==> src/rtl/cp0_pkg.sv <==
// CP0 register map, field positions and exception codes shared by the
// exception sequencer and its register file.
package cp0_pkg;

  localparam logic [4:0] CP0_SR    = 5'd12;
  localparam logic [4:0] CP0_CAUSE = 5'd13;
  localparam logic [4:0] CP0_EPC   = 5'd14;
  localparam logic [4:0] CP0_PRID  = 5'd15;

  localparam int SR_IE        = 0;
  localparam int SR_EXL       = 1;
  localparam int SR_IM_LO     = 10;
  localparam int SR_IM_HI     = 15;
  localparam int CAUSE_EXC_LO = 2;
  localparam int CAUSE_EXC_HI = 6;
  localparam int CAUSE_IP_LO  = 10;
  localparam int CAUSE_IP_HI  = 15;
  localparam int CAUSE_BD     = 31;

  localparam logic [4:0] EXC_INT  = 5'd0;
  localparam logic [4:0] EXC_ADEL = 5'd4;
  localparam logic [4:0] EXC_ADES = 5'd5;
  localparam logic [4:0] EXC_RI   = 5'd10;
  localparam logic [4:0] EXC_OV   = 5'd12;

  localparam logic [31:0] HANDLER_ADDR = 32'h0000_4180;

  typedef enum logic {
    ST_RUN     = 1'b0,
    ST_HANDLER = 1'b1
  } exc_state_e;

  function automatic logic [31:0] align_pc(
    input logic [31:0] pc
  );
    return {pc[31:2], 2'b00};
  endfunction

endpackage

==> src/rtl/cp0_regfile.sv <==
// CP0 storage (SR mask/enable, Cause, EPC, PRId), mtc0 write priority
// and the combinational mfc0 read mux. EXL lives in the sequencer FSM.
module cp0_regfile
  import cp0_pkg::*;
#(
  parameter logic [31:0] PRID_VAL = 32'h2017_1207
) (
  input  logic        clk,
  input  logic        reset,
  input  logic        we,
  input  logic [4:0]  addr,
  input  logic [31:0] wdata,
  input  logic        exc_take,
  input  logic [4:0]  exc_code,
  input  logic        exc_bd,
  input  logic [31:0] exc_epc,
  input  logic [5:0]  hw_int,
  input  logic        exl,
  output logic [31:0] rdata,
  output logic [5:0]  im,
  output logic        ie,
  output logic [31:0] epc
);

  logic [5:0]  im_q;
  logic        ie_q;
  logic        bd_q;
  logic [5:0]  ip_q;
  logic [4:0]  code_q;
  logic [31:0] epc_q;
  logic [31:0] sr_val;
  logic [31:0] cause_val;

  always_ff @(posedge clk) begin
    if (reset) begin
      im_q   <= '0;
      ie_q   <= 1'b0;
      bd_q   <= 1'b0;
      ip_q   <= '0;
      code_q <= '0;
      epc_q  <= '0;
    end else begin
      ip_q <= hw_int;
      // an exception entry swallows a same-cycle mtc0
      if (exc_take) begin
        code_q <= exc_code;
        bd_q   <= exc_bd;
        epc_q  <= align_pc(exc_epc);
      end else if (we) begin
        if (addr == CP0_SR) begin
          im_q <= wdata[SR_IM_HI:SR_IM_LO];
          ie_q <= wdata[SR_IE];
        end
        if (addr == CP0_EPC) begin
          epc_q <= align_pc(wdata);
        end
      end
    end
  end

  assign sr_val = {16'b0, im_q, 8'b0, exl, ie_q};

  assign cause_val = {bd_q, 15'b0, ip_q, 3'b0,
                      code_q, 2'b0};

  always_comb begin
    rdata = '0;
    unique case (1'b1)
      (addr == CP0_SR):    rdata = sr_val;
      (addr == CP0_CAUSE): rdata = cause_val;
      (addr == CP0_EPC):   rdata = epc_q;
      (addr == CP0_PRID):  rdata = PRID_VAL;
      default:             rdata = '0;
    endcase
  end

  assign im  = im_q;
  assign ie  = ie_q;
  assign epc = epc_q;

endmodule

==> src/rtl/exc_redirect_ctrl.sv <==
// Exception/interrupt sequencer: RUN/HANDLER FSM and fetch redirects.
// Define EXC_BD_EN to record Cause.BD and rewind EPC over a branch.
module exc_redirect_ctrl
  import cp0_pkg::*;
#(
  parameter logic [31:0] HANDLER_PC = 32'h0000_4180,
  parameter logic [31:0] PRID_VAL   = 32'h2017_1207
) (
  input  logic        clk,
  input  logic        reset,
  input  logic [5:0]  HWInt,
  input  logic [4:0]  ExcCode_in,
  input  logic [31:0] ExcPC,
  input  logic        BD_in,
  input  logic        eret,
  input  logic        we,
  input  logic [4:0]  addr,
  input  logic [31:0] wdata,
  output logic [31:0] rdata,
  output logic        IntReq,
  output logic        EXLClr,
  output logic [31:0] EPC,
  output logic        Flush
);

  exc_state_e  state;
  logic        exl;
  logic [5:0]  im;
  logic        ie;
  logic        int_hit;
  logic        exc_hit;
  logic [4:0]  exc_code;
  logic        exc_bd;
  logic [31:0] exc_epc;
  logic [31:0] unused_handler;

  assign unused_handler = HANDLER_PC;

  assign exl     = (state == ST_HANDLER);
  assign int_hit = ie & (|(HWInt & im));
  assign exc_hit = |ExcCode_in;
  assign IntReq  = ~exl & (int_hit | exc_hit);
  assign EXLClr  = eret;
  assign Flush   = IntReq | EXLClr;

  assign exc_code = int_hit ? EXC_INT : ExcCode_in;

`ifdef EXC_BD_EN
  assign exc_bd  = BD_in;
  assign exc_epc = BD_in ? (ExcPC - 32'd4) : ExcPC;
`else
  logic unused_bd;
  assign unused_bd = BD_in;
  assign exc_bd    = 1'b0;
  assign exc_epc   = ExcPC;
`endif

  always_ff @(posedge clk) begin
    if (reset) begin
      state <= ST_RUN;
    end else if (IntReq) begin
      state <= ST_HANDLER;
    end else if (eret) begin
      state <= ST_RUN;
    end else if (we && addr == CP0_SR) begin
      state <= wdata[SR_EXL] ? ST_HANDLER : ST_RUN;
    end
  end

  cp0_regfile #(
    .PRID_VAL (PRID_VAL)
  ) u_regs (
    .clk      (clk),
    .reset    (reset),
    .we       (we),
    .addr     (addr),
    .wdata    (wdata),
    .exc_take (IntReq),
    .exc_code (exc_code),
    .exc_bd   (exc_bd),
    .exc_epc  (exc_epc),
    .hw_int   (HWInt),
    .exl      (exl),
    .rdata    (rdata),
    .im       (im),
    .ie       (ie),
    .epc      (EPC)
  );

endmodule
==> config.mk <==
export PLATFORM = ihp-sg13g2
export DESIGN_NAME = exc_redirect_ctrl
export DESIGN_NICKNAME = d
export VERILOG_FILES = /design/src/rtl/cp0_pkg.sv /design/src/rtl/cp0_regfile.sv /design/src/rtl/exc_redirect_ctrl.sv
export SDC_FILE = /design/constraint.sdc
export NUM_CORES = 1
export LEC_CHECK = 0
export ABC_CLOCK_PERIOD_IN_PS = 3000
export BUFFER_PORTS_ARGS = -buffer_cell sg13g2_buf_2
export CORE_MARGIN = 20
export CORE_UTILIZATION = 39
export CTS_BUF_LIST = sg13g2_buf_8
export CTS_CLUSTER_DIAMETER = 50
export CTS_CLUSTER_SIZE = 7
export DETAILED_ROUTE_END_ITERATION = 10
export PLACE_DENSITY = 0.69
export SYNTH_ARGS = -nofsm -noshare
export SYNTH_HDL_FRONTEND = slang
export SYNTH_SLANG_ARGS = --single-unit
==> constraint.sdc <==
create_clock -name clk -period 3 [get_ports clk]
set_input_delay 0.15 -clock clk [delete_from_list [all_inputs] [get_ports clk]]
set_output_delay 0.15 -clock clk [all_outputs]
set_load 0.02 [all_outputs]
# After elaboration in Yosys (flattened, before gate mapping)
# Index checks and enable logic that the tools add are counted.
# Widths: inputs -> output; s select.
dict set report word_totals {
  wordCells 34
  reg_bits 49
}
dict set report op_classes {
  mux 9
  eq_ne 4
  reduce_logical 8
  n_bitwise 7
}
# op count
set op_table {}
lappend op_table {{$pmux 32 s4} 1}
lappend op_table {{$mux 32} 3}
lappend op_table {{$eq 5x4->1 const B} 4}
lappend op_table {{$and 6x6->6} 1}
lappend op_table {{$reduce_or 6->1} 1}
lappend op_table {{$mux 5} 1}
lappend op_table {{$reduce_or 5->1} 1}
lappend op_table {{$mux 1} 4}
lappend op_table {{$reduce_bool 2->1} 2}
lappend op_table {{$reduce_and 3->1} 1}
lappend op_table {{$reduce_bool 3->1} 1}
lappend op_table {{$and 1x1->1} 2}
lappend op_table {{$not 1->1} 2}
lappend op_table {{$or 1x1->1} 2}
lappend op_table {{$reduce_and 2->1} 1}
lappend op_table {{$logic_and 1x1->1} 1}

# Longest topological paths before layout
# Gate-level depths: netlist of the first run.
dict set report depth {
  ltp_word 7
  mapped_depth 7
}

# Modules after synthesis
# Synthesis of the first run repeated with hierarchy kept, for this count alone.
dict set report unflattened {
  cells_unflattened 437
  hier_area_um2 6085.3
}
# module instances area_per_inst_um2 cells_each
set by_module_without_submodules {}
lappend by_module_without_submodules {cp0_regfile 1 5757.1 406}
lappend by_module_without_submodules {exc_redirect_ctrl 1 328.3 31}

# Worst setup path before layout of the first run
# Ideal clock, no wire load.
dict set report synth_path {
  kind {register to register}
  start {reg u_regs.im_q[3] (netlist: u_regs.im[3])}
  end {reg u_regs.im_q[3] (netlist: u_regs.im[3])}
  arrival_ns 0.934
  stages_incl_launch_ff 7
  path_slack_ns 1.940
  cell_sequence {dfrbpq_1 > a22oi_1 > nand3_1 > a221oi_1 > buf_2 > nand2b_1 > a21oi_1}
}
dict set report synth_via {
  elab_chain_cells 7
}
# element line
set synth_rtl {}
lappend synth_rtl {{start: declaration} cp0_regfile.sv:25} ;# logic [5:0] im_q;
lappend synth_rtl {{start signal: assignment} cp0_regfile.sv:51} ;# im_q <= wdata[SR_IM_HI:SR_IM_LO];
lappend synth_rtl {{$and 6x6->6} exc_redirect_ctrl.sv:40} ;# assign int_hit = ie & (|(HWInt & im));
lappend synth_rtl {{$reduce_or 6->1} exc_redirect_ctrl.sv:40}
lappend synth_rtl {{$and 1x1->1} exc_redirect_ctrl.sv:40}
lappend synth_rtl {{$or 1x1->1} exc_redirect_ctrl.sv:42} ;# assign IntReq = ~exl & (int_hit | exc_hit);
lappend synth_rtl {{$and 1x1->1} exc_redirect_ctrl.sv:42}
lappend synth_rtl {{$not 1->1 (no source line)} -}
lappend synth_rtl {{$reduce_and 3->1 (no source line)} -}
# Every way passes these cells.
# A chain may end at the register's enable or synchronous reset.

# Final worst setup path of the first run
dict set report layout_path {
  start {reg u_regs.im_q[4] (netlist: u_regs.im[4])}
  end {out IntReq}
}
dict set report layout_via {
  elab_chain_cells 5
}
# element line
set layout_rtl {}
lappend layout_rtl {{$and 6x6->6} exc_redirect_ctrl.sv:40}
lappend layout_rtl {{$reduce_or 6->1} exc_redirect_ctrl.sv:40}
lappend layout_rtl {{$and 1x1->1} exc_redirect_ctrl.sv:40}
lappend layout_rtl {{$or 1x1->1} exc_redirect_ctrl.sv:42}
lappend layout_rtl {{$and 1x1->1} exc_redirect_ctrl.sv:42}
lappend layout_rtl {{end: declaration} exc_redirect_ctrl.sv:20} ;# output logic IntReq,
# Every way passes these cells.

==> flow_summary_export.csv, run 1 <==
group,metric,value,unit
yosys,ys_ff_latch,49,
routing,antenna_left,0,
cells_and_area,layout_commonest_cell,"buf_2",
timing,min_period,1.83,ns
yosys,netlist_instances,313,
cells_and_area,fin_nets,608,
clocking,cts_tree,"done",
clocking,cts_buffers,9,
cells_and_area,final_cell_mix,"buf_2, nor2_1, dfrbpq_1, tiehi, nor3_1",
placement,dpl_cell_area,0.00667,mm^2
timing,fin_tns_setup,0,ns
clocking,hold_buffers,0,
yosys,yosysTopAreaCell,"dfrbpq_1",
clocking,cts_setup_buffers,0,
critical_path,crit_required,2.85,ns
yosys,yosys-top-cells-area,"dfrbpq_1, mux2_1, nor2_1, nor3_1, a22oi_1",
clocking,cts_buffer_depth,2,
pwr,p_per_area,224,mW/mm^2
timing,rsz0062_at_grt,"false",
timing,setup-violations-final,0,
routing,vias,2650,
routing,drt-vias-per-instance,5.02,
die,coreArea,0.0123,mm^2
run_status,status,"finished, final reports clean",
routing,wl_metal3,5600,um
routing,drt-initial-drc-count,129,
cells_and_area,drive_gt1_frac,0.299,
global_route,grt_max_degree,9,
cells_and_area,fin_area,0.00692,mm^2
cells_and_area,multi_input_comb_area,0.00233,mm^2
yosys,ys_seq_area_frac,0.483,
routing,wl_per_cell,25.2,um
die,die_area,0.0234,mm^2
critical_path,critPathKind,"reg2out",
die,start_util,0.403,
clocking,clkTransAtPathRegs,0.03,ns
cells_and_area,syn2layout_area_growth,39.3,%
routing,wl_metal2,7550,um
routing,drc_errors,0,
yosys,synth_cell_type_count,25,
critical_path,cp-start-kind,"flip-flop",
die,dieWidth,153,um
global_route,antenna_found_initial,0,
timing,worst_pin_slew,0.573,ns
pwr,total_leakage_power,369,nW
die,chipHeight,153,um
routing,drt_wl_total,13300,um
cells_and_area,seqCellArea,0.00240,mm^2
yosys,synth_area_per_cell,15.9,um^2
critical_path,cp_max_fo,8,
timing,maxSlewHeadroom,0.772,
yosys,ys_warn_count,1,
pwr,peakVddDrop,6.14,mV
die,io_pins,152,
global_route,grt_util_all_layers,0.0771,
clocking,cts.sinks,49,
global_route,grt_pass1_vias,2864,
min_path,holdCritPathClass,"in2reg",
critical_path,crit_path_end_kind,"output pin",
routing,drt_pass1_iterations,4,
timing,maxSlewViolCount,0,
placement,hpwl,11200,um
placement,io_buffers,146,
timing,drv_fanout,0,
die,taps,0,
yosys,netlist_area,0.00497,mm^2
clocking,cts-resized-gates,0,
global_route,grt_first_pass_wirelength,20200,um
timing,final_hold_viol_count,0,
yosys,yosysTopAreaCellShare,0.483,
global_route,overflow,0,
clocking,insertion_delay,0.17,ns
cells_and_area,fillers,724,
routing,routed-wl-metal4,160,um
cells_and_area,diodes,0,
critical_path,cp_data_arrival_time,1.68,ns
die,rows,29,
timing,min_period_over_period,0.608,
placement,gp_congestion,0.581,
clocking,cts-root-buf,"buf_8",
timing,fin_skew,0.00397,ns
clocking,h-tree-depth,3,
timing,clock.fmax,0.548,GHz
flow_run,cap_viol_max_count,0,
-- worst max-delay path, stage by stage, from the launching register on --
cell,delay (ns)
dfrbpq_1,0.19
a22oi_1,0.11
nand3_1,0.23
a21oi_2,0.26
inv_2,0.12
buf_1,0.18
buf_1,0.15
buf_1,0.14
buf_2,0.13
-- layer usage --
layer,share of wire,GRT usage
Metal3,0.42,0.116
Metal5,0,0
Metal2,0.57,0.203
Metal4,0.012,0
-- metrics by stage --
step,util,setup WS [ns],instances,power [mW],hold WS [ns]
6_report,0.562,1.17,528,1.55,0.136
2_1_floorplan,-,1.94,362,1.07,0.240
5_1_grt,0.562,0.986,528,1.61,0.121
3_5_place_dp,0.542,1.30,512,1.17,0.293
3_3_place_gp,0.542,1.32,512,1.16,0.292
4_1_cts,0.562,1.13,528,1.56,0.126
-- final cells by class --
type,count,area share
Sequential cell,49,0.347
Multi-Input combinational cell,231,0.337
Timing Repair Buffer,173,0.220
Tie cell,51,0.0535
Clock buffer,9,0.0307
Inverter,8,0.00656
Clock inverter,7,0.00551
-- where the power goes --
part / total, mW / internal, mW / switching [mW]
clock: 0.394 / 0.228 / 0.166
sequential: 0.955 / 0.935 / 0.0197
combinational: 0.203 / 0.0948 / 0.108
total: 1.55 / 1.26 / 0.293
-- registers in the layout, summed over array words and instances, names as in the netlist --
signal / flops
u_regs.epc: 30
exl: 1
u_regs.ie: 1
u_regs.im: 6
u_regs.code_q: 5
u_regs.ip_q: 6
-- path summary, 6_finish.rpt --
path                     from               end  slack (ns)  depth (start not counted)
max              u_regs.im[4]            IntReq        1.17                          8
min                  HWInt[3]    u_regs.ip_q[3]        0.14                          2
max reg2reg      u_regs.im[4]     u_regs.epc[4]        1.37                          9
min reg2reg  u_regs.code_q[1]  u_regs.code_q[1]        0.31                          2
-- cells by family after synthesis --
kind of cell           Yosys count  synth area share
AO/OA/AOI/OAI                   41            0.0901
buffers and inverters           31            0.0442
flip-flops                      49             0.483
multiplexers                    31             0.113
other                            2           0.00292
AND/OR/NAND/NOR                159             0.266
-- Yosys cell counts, drive strengths merged --
| master | n |
|---|---|
| a21o | 11 |
| o21ai | 2 |
| nor4 | 1 |
| mux2 | 31 |
| nor2b | 7 |
| inv | 8 |
| nor2 | 63 |
| tiehi | 1 |
| and2 | 16 |
| nand3b | 1 |
| or2 | 1 |
| tielo | 1 |
| dfrbpq | 49 |
| a21oi | 13 |
| nand3 | 4 |
| nor3 | 32 |
| a221oi | 1 |
| or4 | 2 |
| buf | 23 |
| nand2b | 13 |
| a22oi | 14 |
| nand2 | 19 |
Power figures use the tool's default switching activity.
==> run 2, diff against run 1 <==
--- a/config.mk
+++ b/config.mk
@@ -5,7 +5,7 @@
 export SDC_FILE = /design/constraint.sdc
 export NUM_CORES = 1
 export LEC_CHECK = 0
-export ABC_CLOCK_PERIOD_IN_PS = 3000
+export ABC_CLOCK_PERIOD_IN_PS = 1650
 export BUFFER_PORTS_ARGS = -buffer_cell sg13g2_buf_2
 export CORE_MARGIN = 20
 export CORE_UTILIZATION = 39
@@ -13,7 +13,7 @@
 export CTS_CLUSTER_DIAMETER = 50
 export CTS_CLUSTER_SIZE = 7
 export DETAILED_ROUTE_END_ITERATION = 10
-export PLACE_DENSITY = 0.69
+export PLACE_DENSITY = 0.72
 export SYNTH_ARGS = -nofsm -noshare
 export SYNTH_HDL_FRONTEND = slang
 export SYNTH_SLANG_ARGS = --single-unit
==> constraint.sdc (replaced) <==
create_clock -name clk -period 1.65 [get_ports clk]
set_input_delay 0.0825 -clock clk [delete_from_list [all_inputs] [get_ports clk]]
set_output_delay 0.0825 -clock clk [all_outputs]
set_load 0.02 [all_outputs]
==> flow_summary_export.csv, run 2 (synthesis gave the netlist of run 1 again) <==
group,metric,value,unit
die,taps,0,
global_route,antenna_found_initial,0,
timing,worst_pin_slew,0.307,ns
timing,maxSlewHeadroom,0.878,
timing,timing.final.ws_setup,0.317,ns
routing,drt-vias-per-instance,5.06,
clocking,cts-root-buf,"buf_8",
routing,wl_per_cell,25.4,um
global_route,grt_max_degree,9,
pwr,peakVddDrop,6.71,mV
global_route,overflow,0,
timing,min_period_over_period,0.808,
placement,dpl_cell_area,0.00672,mm^2
global_route,grt_pass1_vias,2847,
clocking,cts.sinks,49,
timing,min_period,1.33,ns
global_route,grt_util_all_layers,0.0780,
die,io_pins,152,
cells_and_area,largest_reg_flops,30,
timing,fin_skew,0.00206,ns
timing,drv_fanout,0,
timing,setup-violations-final,0,
run_status,status,"finished, final reports clean",
clocking,insertion_delay,0.17,ns
cells_and_area,fin_cells,533,
critical_path,cp-start-kind,"flip-flop",
cells_and_area,layout_commonest_cell,"buf_2",
placement,hpwl,11300,um
die,coreArea,0.0123,mm^2
clocking,h-tree-depth,3,
clocking,clkTransAtPathRegs,0.03,ns
clocking,cts_buffer_depth,2,
placement,place_ws,0.306,ns
routing,drt-initial-drc-count,156,
placement,gp_congestion,0.572,
die,die_area,0.0234,mm^2
cells_and_area,diodes,0,
routing,drc_errors,0,
placement,post-place-cells,517,
min_path,holdCritPathClass,"in2reg",
clocking,cts_setup_buffers,0,
timing,maxSlewViolCount,0,
timing,final_hold_viol_count,0,
clocking,hold_buffers,0,
flow_run,cap_viol_max_count,0,
critical_path,crit_path_end_kind,"flip-flop",
cells_and_area,fillers,713,
global_route,grt_first_pass_wirelength,20200,um
routing,vias,2698,
cells_and_area,final_util,0.566,
die,dieWidth,153,um
critical_path,cp_max_fo,8,
critical_path,crit_required,1.68,ns
clocking,cts-resized-gates,0,
die,rows,29,
timing,rsz0062_at_grt,"false",
cells_and_area,fin_area,0.00697,mm^2
critical_path,cp_data_arrival_time,1.37,ns
placement,io_buffers,146,
pwr,total_leakage_power,370,nW
clocking,cts_buffers,9,
timing,holdWs,0.0708,ns
timing,fin_tns_setup,0,ns
critical_path,critPathKind,"reg2reg",
pwr,p_total,2.83,mW
die,start_util,0.403,
cells_and_area,final_cell_mix,"buf_2, nor2_1, dfrbpq_1, tiehi, nor3_1",
routing,antenna_left,0,
die,chipHeight,153,um
cells_and_area,fin_nets,613,
cells_and_area,syn2layout_area_growth,40.3,%
timing,clock.fmax,0.750,GHz
routing,drt_wl_total,13500,um
pwr,p_per_area,406,mW/mm^2
cells_and_area,drive_gt1_frac,0.306,
clocking,cts_tree,"done",
routing,drt_pass1_iterations,4,
## run 2: cell types whose count changed in the layout (fill, tap and decap cells not counted)
cell,before,now
buf_4,0,1
buf_2,146,150
## run 2: worst max-delay path: stages, from the launching register on
cell and delay, ns:
dfrbpq_1 0.20, a22oi_1 0.10, nand3_1 0.21, a21oi_2 0.16, buf_1 0.16, buf_1 0.19
nor2_1 0.07, nor3_1 0.11
## run 2: final cells by class
cell class	count	area, um^2	share of cell area
sequential	49	2400	0.344
inverter	8	45.4	0.00651
tie	51	370	0.0531
timing repair buffer	178	1570	0.225
clock inverter	7	38.1	0.00547
clock buffer	9	212	0.0305
multi-input combinational	231	2330	0.335
## run 2: per-layer routing
metal | wire (um) | vias to the layer above | part of all wire | GRT usage
Metal5 | 0 | - | 0 | 0
Metal4 | 253 | 0 | 0.019 | 0
Metal3 | 5380 | 36 | 0.40 | 0.109
Metal2 | 7880 | 1185 | 0.58 | 0.217
Metal1 | - | 1477 | - | -
## run 2: final timing paths
check,from,end,slack (ns),cells after the start
min reg2reg,u_regs.code_q[0],u_regs.code_q[0],0.31,2
max reg2reg,u_regs.im[4],u_regs.epc[16],0.32,7
max,u_regs.im[4],u_regs.epc[16],0.32,7
min,HWInt[4],u_regs.ip_q[4],0.07,2
## run 2: where the power goes
group	internal (mW)	switching, mW
clock	0.414	0.304
sequential	1.70	0.0372
combinational	0.174	0.200
